$ cat src/rtl/jk_bank_arbiter.sv
// Round-robin arbiter/sequencer sharing one WIDTH-bit JK flip-flop bank between two requesters.
// Optional abort support is compiled in when the macro JKB_ABORT_EN is defined.
module jk_bank_arbiter #(
  parameter int WIDTH = 8,
  parameter int RPT_W = 4
) (
  input  logic             clk,
  input  logic             reset,
  input  logic             req0,
  input  logic [1:0]       op0,
  input  logic [WIDTH-1:0] mask0,
  input  logic [RPT_W-1:0] rpt0,
  input  logic             req1,
  input  logic [1:0]       op1,
  input  logic [WIDTH-1:0] mask1,
  input  logic [RPT_W-1:0] rpt1,
  input  logic             abort,
  output logic             ack0,
  output logic             ack1,
  output logic [WIDTH-1:0] q,
  output logic             busy,
  output logic             owner,
  output logic             aborted,
  output logic [1:0]       dbg_state
);

  // Handshake: a requester raises req with op/mask/rpt stable and holds them until its
  // one-cycle ack; req is only sampled in IDLE, so a req still high there is a new request.
  typedef enum logic [1:0] {
    S_IDLE  = 2'd0,
    S_APPLY = 2'd1,
    S_DONE  = 2'd2
  } state_t;

  state_t           state_q, state_d;
  logic [WIDTH-1:0] q_q, q_d;
  logic [WIDTH-1:0] mask_q, mask_d;
  logic [1:0]       op_q, op_d;
  logic [RPT_W-1:0] cnt_q, cnt_d;
  logic             owner_q, owner_d;
  logic             last_grant_q, last_grant_d;
  logic             busy_q, busy_d;
  logic             ack0_q, ack0_d;
  logic             ack1_q, ack1_d;
  logic             aborted_q, aborted_d;
  logic             grant_sel;
  logic             abort_hit;

`ifdef JKB_ABORT_EN
  assign abort_hit = abort;
`else
  logic unused_abort;
  assign unused_abort = abort;
  assign abort_hit    = 1'b0;
`endif

  // Per-bit JK update restricted to the masked cells; no interaction between bits.
  function automatic logic [WIDTH-1:0] jk_apply(input logic [WIDTH-1:0] cur,
                                                input logic [1:0]       op,
                                                input logic [WIDTH-1:0] m);
    logic [WIDTH-1:0] nxt;
    case (op)
      2'b01:   nxt = '0;
      2'b10:   nxt = '1;
      2'b11:   nxt = ~cur;
      default: nxt = cur;
    endcase
    return (cur & ~m) | (nxt & m);
  endfunction

  always_comb begin
    state_d      = state_q;
    q_d          = q_q;
    op_d         = op_q;
    mask_d       = mask_q;
    cnt_d        = cnt_q;
    owner_d      = owner_q;
    last_grant_d = last_grant_q;
    busy_d       = busy_q;
    ack0_d       = 1'b0;
    ack1_d       = 1'b0;
    aborted_d    = 1'b0;
    grant_sel    = 1'b0;
    case (state_q)
      S_IDLE: begin
        if (req0 || req1) begin
          grant_sel = (req0 && req1) ? ~last_grant_q : req1;
          owner_d   = grant_sel;
          op_d      = grant_sel ? op1 : op0;
          mask_d    = grant_sel ? mask1 : mask0;
          cnt_d     = grant_sel ? rpt1 : rpt0;
          busy_d    = 1'b1;
          state_d   = S_APPLY;
        end
      end
      S_APPLY: begin
        if (abort_hit) begin
          // The aborting cycle's application is dropped entirely.
          ack0_d    = ~owner_q;
          ack1_d    = owner_q;
          aborted_d = 1'b1;
          state_d   = S_DONE;
        end else begin
          q_d = jk_apply(q_q, op_q, mask_q);
          if (cnt_q == '0) begin
            ack0_d  = ~owner_q;
            ack1_d  = owner_q;
            state_d = S_DONE;
          end else begin
            cnt_d = cnt_q - RPT_W'(1);
          end
        end
      end
      S_DONE: begin
        last_grant_d = owner_q;
        busy_d       = 1'b0;
        state_d      = S_IDLE;
      end
      default: begin
        busy_d  = 1'b0;
        state_d = S_IDLE;
      end
    endcase
  end

  always_ff @(posedge clk or negedge reset) begin
    if (!reset) begin
      state_q      <= S_IDLE;
      q_q          <= '0;
      op_q         <= 2'b00;
      mask_q       <= '0;
      cnt_q        <= '0;
      owner_q      <= 1'b0;
      last_grant_q <= 1'b1;
      busy_q       <= 1'b0;
      ack0_q       <= 1'b0;
      ack1_q       <= 1'b0;
      aborted_q    <= 1'b0;
    end else begin
      state_q      <= state_d;
      q_q          <= q_d;
      op_q         <= op_d;
      mask_q       <= mask_d;
      cnt_q        <= cnt_d;
      owner_q      <= owner_d;
      last_grant_q <= last_grant_d;
      busy_q       <= busy_d;
      ack0_q       <= ack0_d;
      ack1_q       <= ack1_d;
      aborted_q    <= aborted_d;
    end
  end

  assign q         = q_q;
  assign busy      = busy_q;
  assign owner     = owner_q;
  assign ack0      = ack0_q;
  assign ack1      = ack1_q;
  assign aborted   = aborted_q;
  assign dbg_state = state_q;

endmodule
$ cat config.mk
export PLATFORM = asap7
export DESIGN_NAME = jk_bank_arbiter
export DESIGN_NICKNAME = d
export VERILOG_FILES = /design/src/rtl/jk_bank_arbiter.sv
export SDC_FILE = /design/constraint.sdc
export NUM_CORES = 1
export LEC_CHECK = 0
export BUFFER_PORTS_ARGS = -buffer_cell BUFx2_ASAP7_75t_R
export CORE_MARGIN = 1
export CORE_UTILIZATION = 45
export CORNER = TC
export CTS_CLUSTER_DIAMETER = 20
export DETAILED_ROUTE_END_ITERATION = 10
export MAX_ROUTING_LAYER = M5
export PLACE_DENSITY = 0.8
export SETUP_SLACK_MARGIN = 5.0
export SLEW_MARGIN = 15
export SYNTH_ARGS = -nofsm -noshare
export SYNTH_HDL_FRONTEND = slang
export SYNTH_SLANG_ARGS = --single-unit
$ cat constraint.sdc
# times in ps, capacitances in fF
create_clock -name clk -period 600 [get_ports clk]
set_clock_uncertainty 5 [all_clocks]
set_input_delay 30 -clock clk [delete_from_list [all_inputs] [get_ports clk]]
set_output_delay 30 -clock clk [all_outputs]
set_load 5 [all_outputs]
== Yosys cells after proc, flatten, opt, wreduce, memory -nomap -nowiden ==
Index checks and enable logic that the tools add are counted.

* Output and inout bits: 15
* Input port bits: 33
* Bits in registers: 29

* Reduce and logical (&&, ||, !) cells: 9
* Equal/unequal tests: 8
* Bitwise operators: 8
* Muxes and demuxes: 18
* $add $sub $neg: 1

{| class="wikitable"
|+ Operator list
! operator !! count
|-
| $pmux W8 S3 || 1
|-
| $and A8 B8 Y8 || 2
|-
| $mux W8 || 2
|-
| $not A8 Y8 || 2
|-
| $mux W4 || 3
|-
| $or A8 B8 Y8 || 1
|-
| $pmux W4 S2 || 1
|-
| $eq A2 B2 Y1 const B || 3
|-
| $mux W1 || 6
|-
| $mux W2 || 3
|-
| $ne A2 B2 Y1 const B || 3
|-
| $reduce_and A2 Y1 || 3
|-
| $eq A2 B1 Y1 const B || 2
|-
| $logic_not A4 Y1 || 1
|-
| $pmux W2 S2 || 1
|-
| $sub A4 B1 Y4 const B || 1
|-
| $not A1 Y1 || 3
|-
| $reduce_and A3 Y1 || 1
|-
| $logic_not A2 Y1 || 1
|-
| $pmux W1 S2 || 1
|-
| $reduce_bool A2 Y1 || 1
|-
| $logic_and A1 B1 Y1 || 1
|-
| $logic_or A1 B1 Y1 || 1
|}

== Depth between registers and ports, before layout ==
Gate-level depths: netlist (run 1).

* Word-level depth: 5
* Mapped depth: 5
* Depth with buffers taken out: 4

== Worst setup path after synthesis (run 1) ==
No wires, ideal clock.

* Kind: register to register
* From: reg state_q[0], in the netlist dbg_state[0]
* To: reg cnt_q[2]
* Stages on the path, launching flop included: 6
* Setup slack: 371.9 ps
* Library setup time: 27.2 ps
* Buffers on the path: 1
* Data required time: 567.8 ps
* Period minus slack after synthesis: 228.1 ps
* Data arrival time: 195.9 ps
* Path through: DFFASRHQNx1 INVx2 NAND2x1 BUFx3 OA211x2 AOI221x1

* Cells in the longest elaborated chain, start to end: 3
* Elaborated cells on any way between the ends: 7
* Those cells by class: eq/ne: 3; mux: 1; reduce/logical: 3

{| class="wikitable"
|+ Ends and longest elaborated chain
! element !! line !! source
|-
| start: declaration || 35 || <nowiki>state_t state_q, state_d;</nowiki>
|-
| start signal: assignment || 140 || <nowiki>state_q <= state_d;</nowiki>
|-
| $eq A2 B1 Y1 / $logic_not A2 Y1 (equally long branches) || 84 || <nowiki>case (state_q)</nowiki>
|-
| $ne A2 B2 Y1 (no source line) / $reduce_bool A2 Y1 (equally long branches) || n/a ||
|-
| $reduce_and A3 Y1 (no source line) || n/a ||
|-
| end signal: assignment || 144 || <nowiki>cnt_q <= cnt_d;</nowiki>
|-
| end: declaration || 39 || <nowiki>logic [RPT_W-1:0] cnt_q, cnt_d;</nowiki>
|}

Several ways; a longest one is shown, not always the timed one.
A chain may end at the register's enable or synchronous reset.

== Worst setup path after layout (run 1) ==
* From: reg state_q[1], in the netlist dbg_state[1]
* To: reg cnt_q[2]

The elaborated chain is that of the path after synthesis.

==> metrics, run 1 <==
register area share after synthesis=a little under half; initial DRC count=30; wire length of the first global-routing pass=784 um; Hold Crit Class=in -> async; max_cap viols=0; CP Data Required Time=around 630 ps; Post-Synthesis Cells=162; Synth area leaders=DFFASRHQNx1 (46%), AOI211x1 (8.7%), OA211x2 (8.3%); Yosys cell types=23; minimum clock period=314 ps; DRC viols=0; average wire per standard cell=1.59 um; Clock Latency Late Sink=~50 ps; placed cell area=around 29 um2; Initial Utilization=a little under half; # IOs=48; status=finished clean; Post-CTS Setup Inserts=0; drt total wl=between 400 and 500 um; Startpoint Class=register; Worst setup EP type=register; ordered list of cells on the worst path=AND2x4 -> OAI21x1 -> BUFx3 -> OA211x2 -> AOI221x1; Seq cells post-synth=29; H-Tree Depth=2; slowest stage delay, CP=89 ps; core region area=50.8 um2; CP max-delay cell=DFFASRHQNx1; RSZ-0062 raised after global routing=no; TritonCTS Buffers=5; fill cell count=about 280; Clock Tree Buf Depth=2; Antenna Violating Nets Remaining=0; fin. max-slew vios=0; commonest cells after routing, fill and taps aside=BUFx2 (64), DFFASRHQNx1 (29), TIEHIx1 (29); All-Layer GR Usage=under 10%; Setup TNS Final=0 ps; die width=between 9 and 10 um; Yosys warnings=1; IR drop worst, VDD=around 2.1 mV; Rows=26; Top delay family on crit path=compound AO/OA/AOI/OAI gates; WS Path Type=reg -> reg; final setup margin=286 ps; Rel. slew slack=between 50% and 60%; Clock transition at path regs=28 ps; gpl congestion=0.538; Worst-Margin Slew=about 160 ps; Pleak=19.3 nW; CP bufs+invs=1; cell area after layout=31.1 um2; Yosys top cell by area=DFFASRHQNx1; Post-DP HPWL=352 um; hold-fix buffers at CTS=14; Port Buffers=45; Final Hold Viols=0; Arr. time, crit path=approximately 340 ps; Area Growth Syn to Fin=29.4%; Final #Nets=approximately 280; largest net degree at the start of global routing=30; chip height=approximately 9.3 um; crit-path max FO=19; Vias=1821; Root Buffer=BUFx2; Yosys top cell area share=45.8%; n_diodes=0; Final setup viols=0; number of global-route vias before repair=1770; share of cells above drive strength 1=40.1%; total power=about 0.34 mW; Avg Cell Area, Syn=0.148 um2; Pwr per Cell Area=around 11000 nW/um2; Synth Cell Area=24.0 um2; CTS Sinks=29; part of the cycle the worst path needs=52.3%; Achievable Freq=roughly 3200 MHz; post-detailed-route via-to-cell ratio=between 6 and 7; First-pass DRT Iterations=3; Setup WS pre-CTS=slightly below 300 ps; grt ovf=0; commonest non-fill, non-tap cell in the layout=BUFx2; Core Util, Final=roughly three fifths; CTS resizes=0; die area=86.6 um2; CTS tree=done
-- area by class of cell --
class                      instances  area [um2]  share of cell area, %
inverter                          25        1.14                   3.66
multi-input combinational         95        10.8                   34.8
tie                               30        1.31                   4.22
sequential                        29        11.0                   35.4
tap                               52        1.52                   4.88
timing repair buffer              60        4.39                   14.1
clock buffer                       8       0.919                   2.95
-- path summary, 6_finish.rpt --
kind | from | end | slack, ps | depth (start not counted)
hold reg to reg | op_q[1] | op_q[1] | 53 | 1
setup reg to reg | dbg_state[1] | cnt_q[2] | 286 | 5
setup / recovery | dbg_state[1] | cnt_q[2] | 286 | 5
hold / removal | reset | mask_q[4] | 6 | 2
max in group asynchronous | reset | last_grant_q | 519 | 2
min in group clk | op0[0] | op_q[0] | 12 | 4
-- kinds of logic after synthesis --
family / count (synthesis) / synth area share, %
simple gates: 32 / 12.0
xor+xnor: 2 / 1.34
flops: 29 / 45.8
other cells: 2 / 0.364
compound gates: 61 / 31.8
buf+inv: 36 / 8.80
-- state kept, by name, summed over array words and instances (netlist names) --
name / count
ack0: 1
ack1: 1
busy: 1
cnt_q: 4
dbg_state: 2
last_grant_q: 1
mask_q: 8
op_q: 2
owner: 1
q: 8
-- per-layer routing --
metal	GRT usage, %	wire [um]	up-vias
M7	-	0	-
M1	-	-	702
M3	14.1	237	113
M2	14.8	161	968
M6	-	0	0
M4	2.20	42	38
M5	4.06	34	0
-- synth_stat cells --
master,instances
AOI21x1,12
INVx2,3
DFFASRHQNx1,29
OR3x1,9
AOI221x1,2
AND4x1,1
TIELOx1,1
AND3x1,12
BUFx2,7
OA211x2,17
AO21x1,11
NAND2x1,2
BUFx3,2
AND2x4,1
OA21x2,3
XOR2x2,2
AND2x2,5
OAI21x1,4
NOR2x1,2
INVx1,22
AOI211x1,12
TIEHIx1,1
BUFx6f,2
-- power breakdown --
| part | internal [mW] | total [mW] | switching [mW] |
|---|---|---|---|
| logic | 0.0753 | 0.166 | 0.0902 |
| clock network | 0.0264 | 0.0461 | 0.0197 |
| registers | 0.0972 | 0.127 | 0.0297 |
-- through the flow --
stage                     instances  hold WS (ps)
after detailed placement        277          51.0
final                           299          6.33
after floorplan                 190         -1.67
after global placement          277          49.6
after global routing            299          5.36
after CTS                       299          7.40
(Power assumes the default switching activity.)
==> inputs of run 2 (changes only) <==
- ABC_AREA: unset -> 1
- clock period: 600 -> 308 ps (I/O delays scaled with it)
==> run 2 against run 1 <==
Compared with the run above:
- worst hold slack got worse by 1.2 ps
- flip-flop and latch count did not move
- cell count rose by 20%
- register-to-register slack got worse by 240 ps
- critical path depth did not move
- first-iteration DRC count rose by 30%
- synthesized cell count rose by 8.6%
- sequential power rose by 90%
- global-route usage rose by 0.59 points
- critical path type unchanged
==> metrics, run 2 <==
Yosys cell types=26; Yosys top cell area share=between 40% and 50%; Achievable Freq=roughly 3800 MHz; Synth Cell Area=roughly 24 um2; part of the cycle the worst path needs=86.5%; largest net degree at the start of global routing=29; CTS resizes=0; top sig layer=M5; CTS tree=done; commonest non-fill, non-tap cell in the layout=BUFx2; xor-xnor portion of the synthesized cell area=less than 1%; Cell Count, Final, Fillers Out=about 360; register area share after synthesis=45.1%; H-Tree Depth=2; wire length of the first global-routing pass=around 850 um; Post-DP HPWL=363 um; status=finished clean; initial DRC count=39; minimum clock period=between 200 and 300 ps; Clock Latency Late Sink=49 ps; ranking of synthesized cells by instance count=INVx1 (33), DFFASRHQNx1 (29), OAI21x1 (19); Internal Pwr Total=approximately 0.42 mW; Vias=2041; share of cells above drive strength 1=between 40% and 50%; final setup margin=roughly 42 ps; combinational share of power=55.0%; Pwr per Cell Area=approximately 21000 nW/um2; Clock Tree Buf Depth=2; post-detailed-route via-to-cell ratio=about 5.7; Post-Synthesis Cells=176; Avg Cell Area, Syn=around 0.14 um2; Pleak=about 23 nW; Yosys top cell by area=DFFASRHQNx1; Final #Nets=roughly 340; TritonCTS Buffers=5; average wire per standard cell=about 1.4 um; RSZ-0062 raised after global routing=no; Synth async-reset ratio=between 90% and 100%; Startpoint Class=register; WS Path Type=reg -> reg; First-pass DRT Iterations=2; chip height=9.36 um; fin. max-slew vios=0; die width=9.36 um; Worst setup EP type=register; WL M3=256 um; n_diodes=0; number of global-route vias before repair=1915; Port Buffers=45; area fraction in compound gates after synthesis=around a quarter; Clock transition at path regs=27 ps; WL M2=166 um; IR drop worst, VDD=~4.6 mV; most common cell in the netlist=INVx1; commonest cells after routing, fill and taps aside=BUFx2 (104), INVx1 (33), DFFASRHQNx1 (29), TIEHIx1 (29), OAI21x1 (19); grt ovf=0; crit-path max FO=19; post-synthesis adder-cell area fraction=0%; gpl congestion=roughly 0.53; Synth area leaders=DFFASRHQNx1 (45%), OAI21x1 (9.1%), OAI22x1 (6.0%); Final setup viols=0; Arr. time, crit path=just under 300 ps; core region area=51.2 um2; max_cap viols=0; placed cell area=between 20 and 30 um2; Final Hold Viols=0; CTS Sinks=29; largest family of logic cells by synthesized area=compound AO/OA/AOI/OAI gates; Net Sw Frac=a little over two fifths; Rows=26; DRC viols=0; Final Hold Slack=between 5 and 6 ps; Clk pwr share=12.2%; Setup TNS Final=0 ps; Yosys warnings=1; area share of and/or/nand/nor cells after synthesis=between 10% and 20%; Reg power frac=~33%; cell count after placement=296; Core Util, Final=between 60 and 70%; Setup WS pre-CTS=60.3 ps; drt total wl=510 um; Hold Crit Class=in -> reg; Synth Flop Type=DFFASRHQNx1; CP Data Required Time=between 300 and 400 ps; die area=around 90 um2; cell area after layout=approximately 35 um2; # IOs=48; Initial Utilization=a little under half; All-Layer GR Usage=9.91%; Seq cells post-synth=29; Rel. slew slack=59.0%; total power=between 0.7 and 0.8 mW; M4 Routed Length=51 um; Root Buffer=BUFx2; Worst-Margin Slew=approximately 130 ps; Switch Pwr=~0.32 mW; Antenna Violating Nets Remaining=0; Area Growth Syn to Fin=42.8%
run 2: cell type report:
| class | instances | area (um2) |
|---|---|---|
| Sequential cell | 29 | 11.0 |
| Timing Repair Buffer | 102 | 7.54 |
| Multi-Input combinational cell | 101 | 10.9 |
| Tap cell | 52 | 1.52 |
| Clock buffer | 8 | 0.919 |
| Tie cell | 30 | 1.31 |
| Fill cell | 274 | 16.4 |
| Inverter | 36 | 1.65 |
run 2: power groups by stage:
stage / registers [mW] / logic (mW) / clock network [mW]
floorplan: 0.232 / 0.314 / 0
detailed placement: 0.245 / 0.359 / 0
global route: 0.245 / 0.423 / 0.0938
finish: 0.241 / 0.404 / 0.0895
CTS: 0.241 / 0.399 / 0.0907
global placement: 0.243 / 0.354 / 0
run 2: kinds of logic after synthesis:
family | after synthesis
xor+xnor | 1
flops | 29
simple gates | 50
compound gates | 50
other cells | 2
buf+inv | 44
run 2: final timing paths:
path	from	end	slack, ps	depth (start not counted)
setup / recovery	dbg_state[1]	mask_q[6]	42	5
hold / removal	req1	cnt_q[3]	5	5
setup reg to reg	dbg_state[1]	mask_q[6]	42	5
hold reg to reg	busy	busy	64	2
max in group asynchronous	reset	op_q[0]	222	5
min in group asynchronous	reset	last_grant_q	11	5
run 2: per-layer routing:
metal / track usage (%) / up-vias
M7: - / -
M6: - / 0
M5: 3.77 / 0
M4: 2.25 / 41
M3: 15.8 / 135
M2: 15.2 / 1067
M1: - / 798
run 2: timing repair:
action / 4_1_cts / 5_1_grt
setup buffers: 0 / 0
endpoints found under the hold margin: 42 / 1
hold buffers: 52 / 2
run 2: worst max-delay path, stage by stage, from the launching register on:
cell,delay [ps]
DFFASRHQNx1,81
NAND2x1,36
NOR2x2,37
BUFx6f,41
OAI22x1,21
BUFx2,22
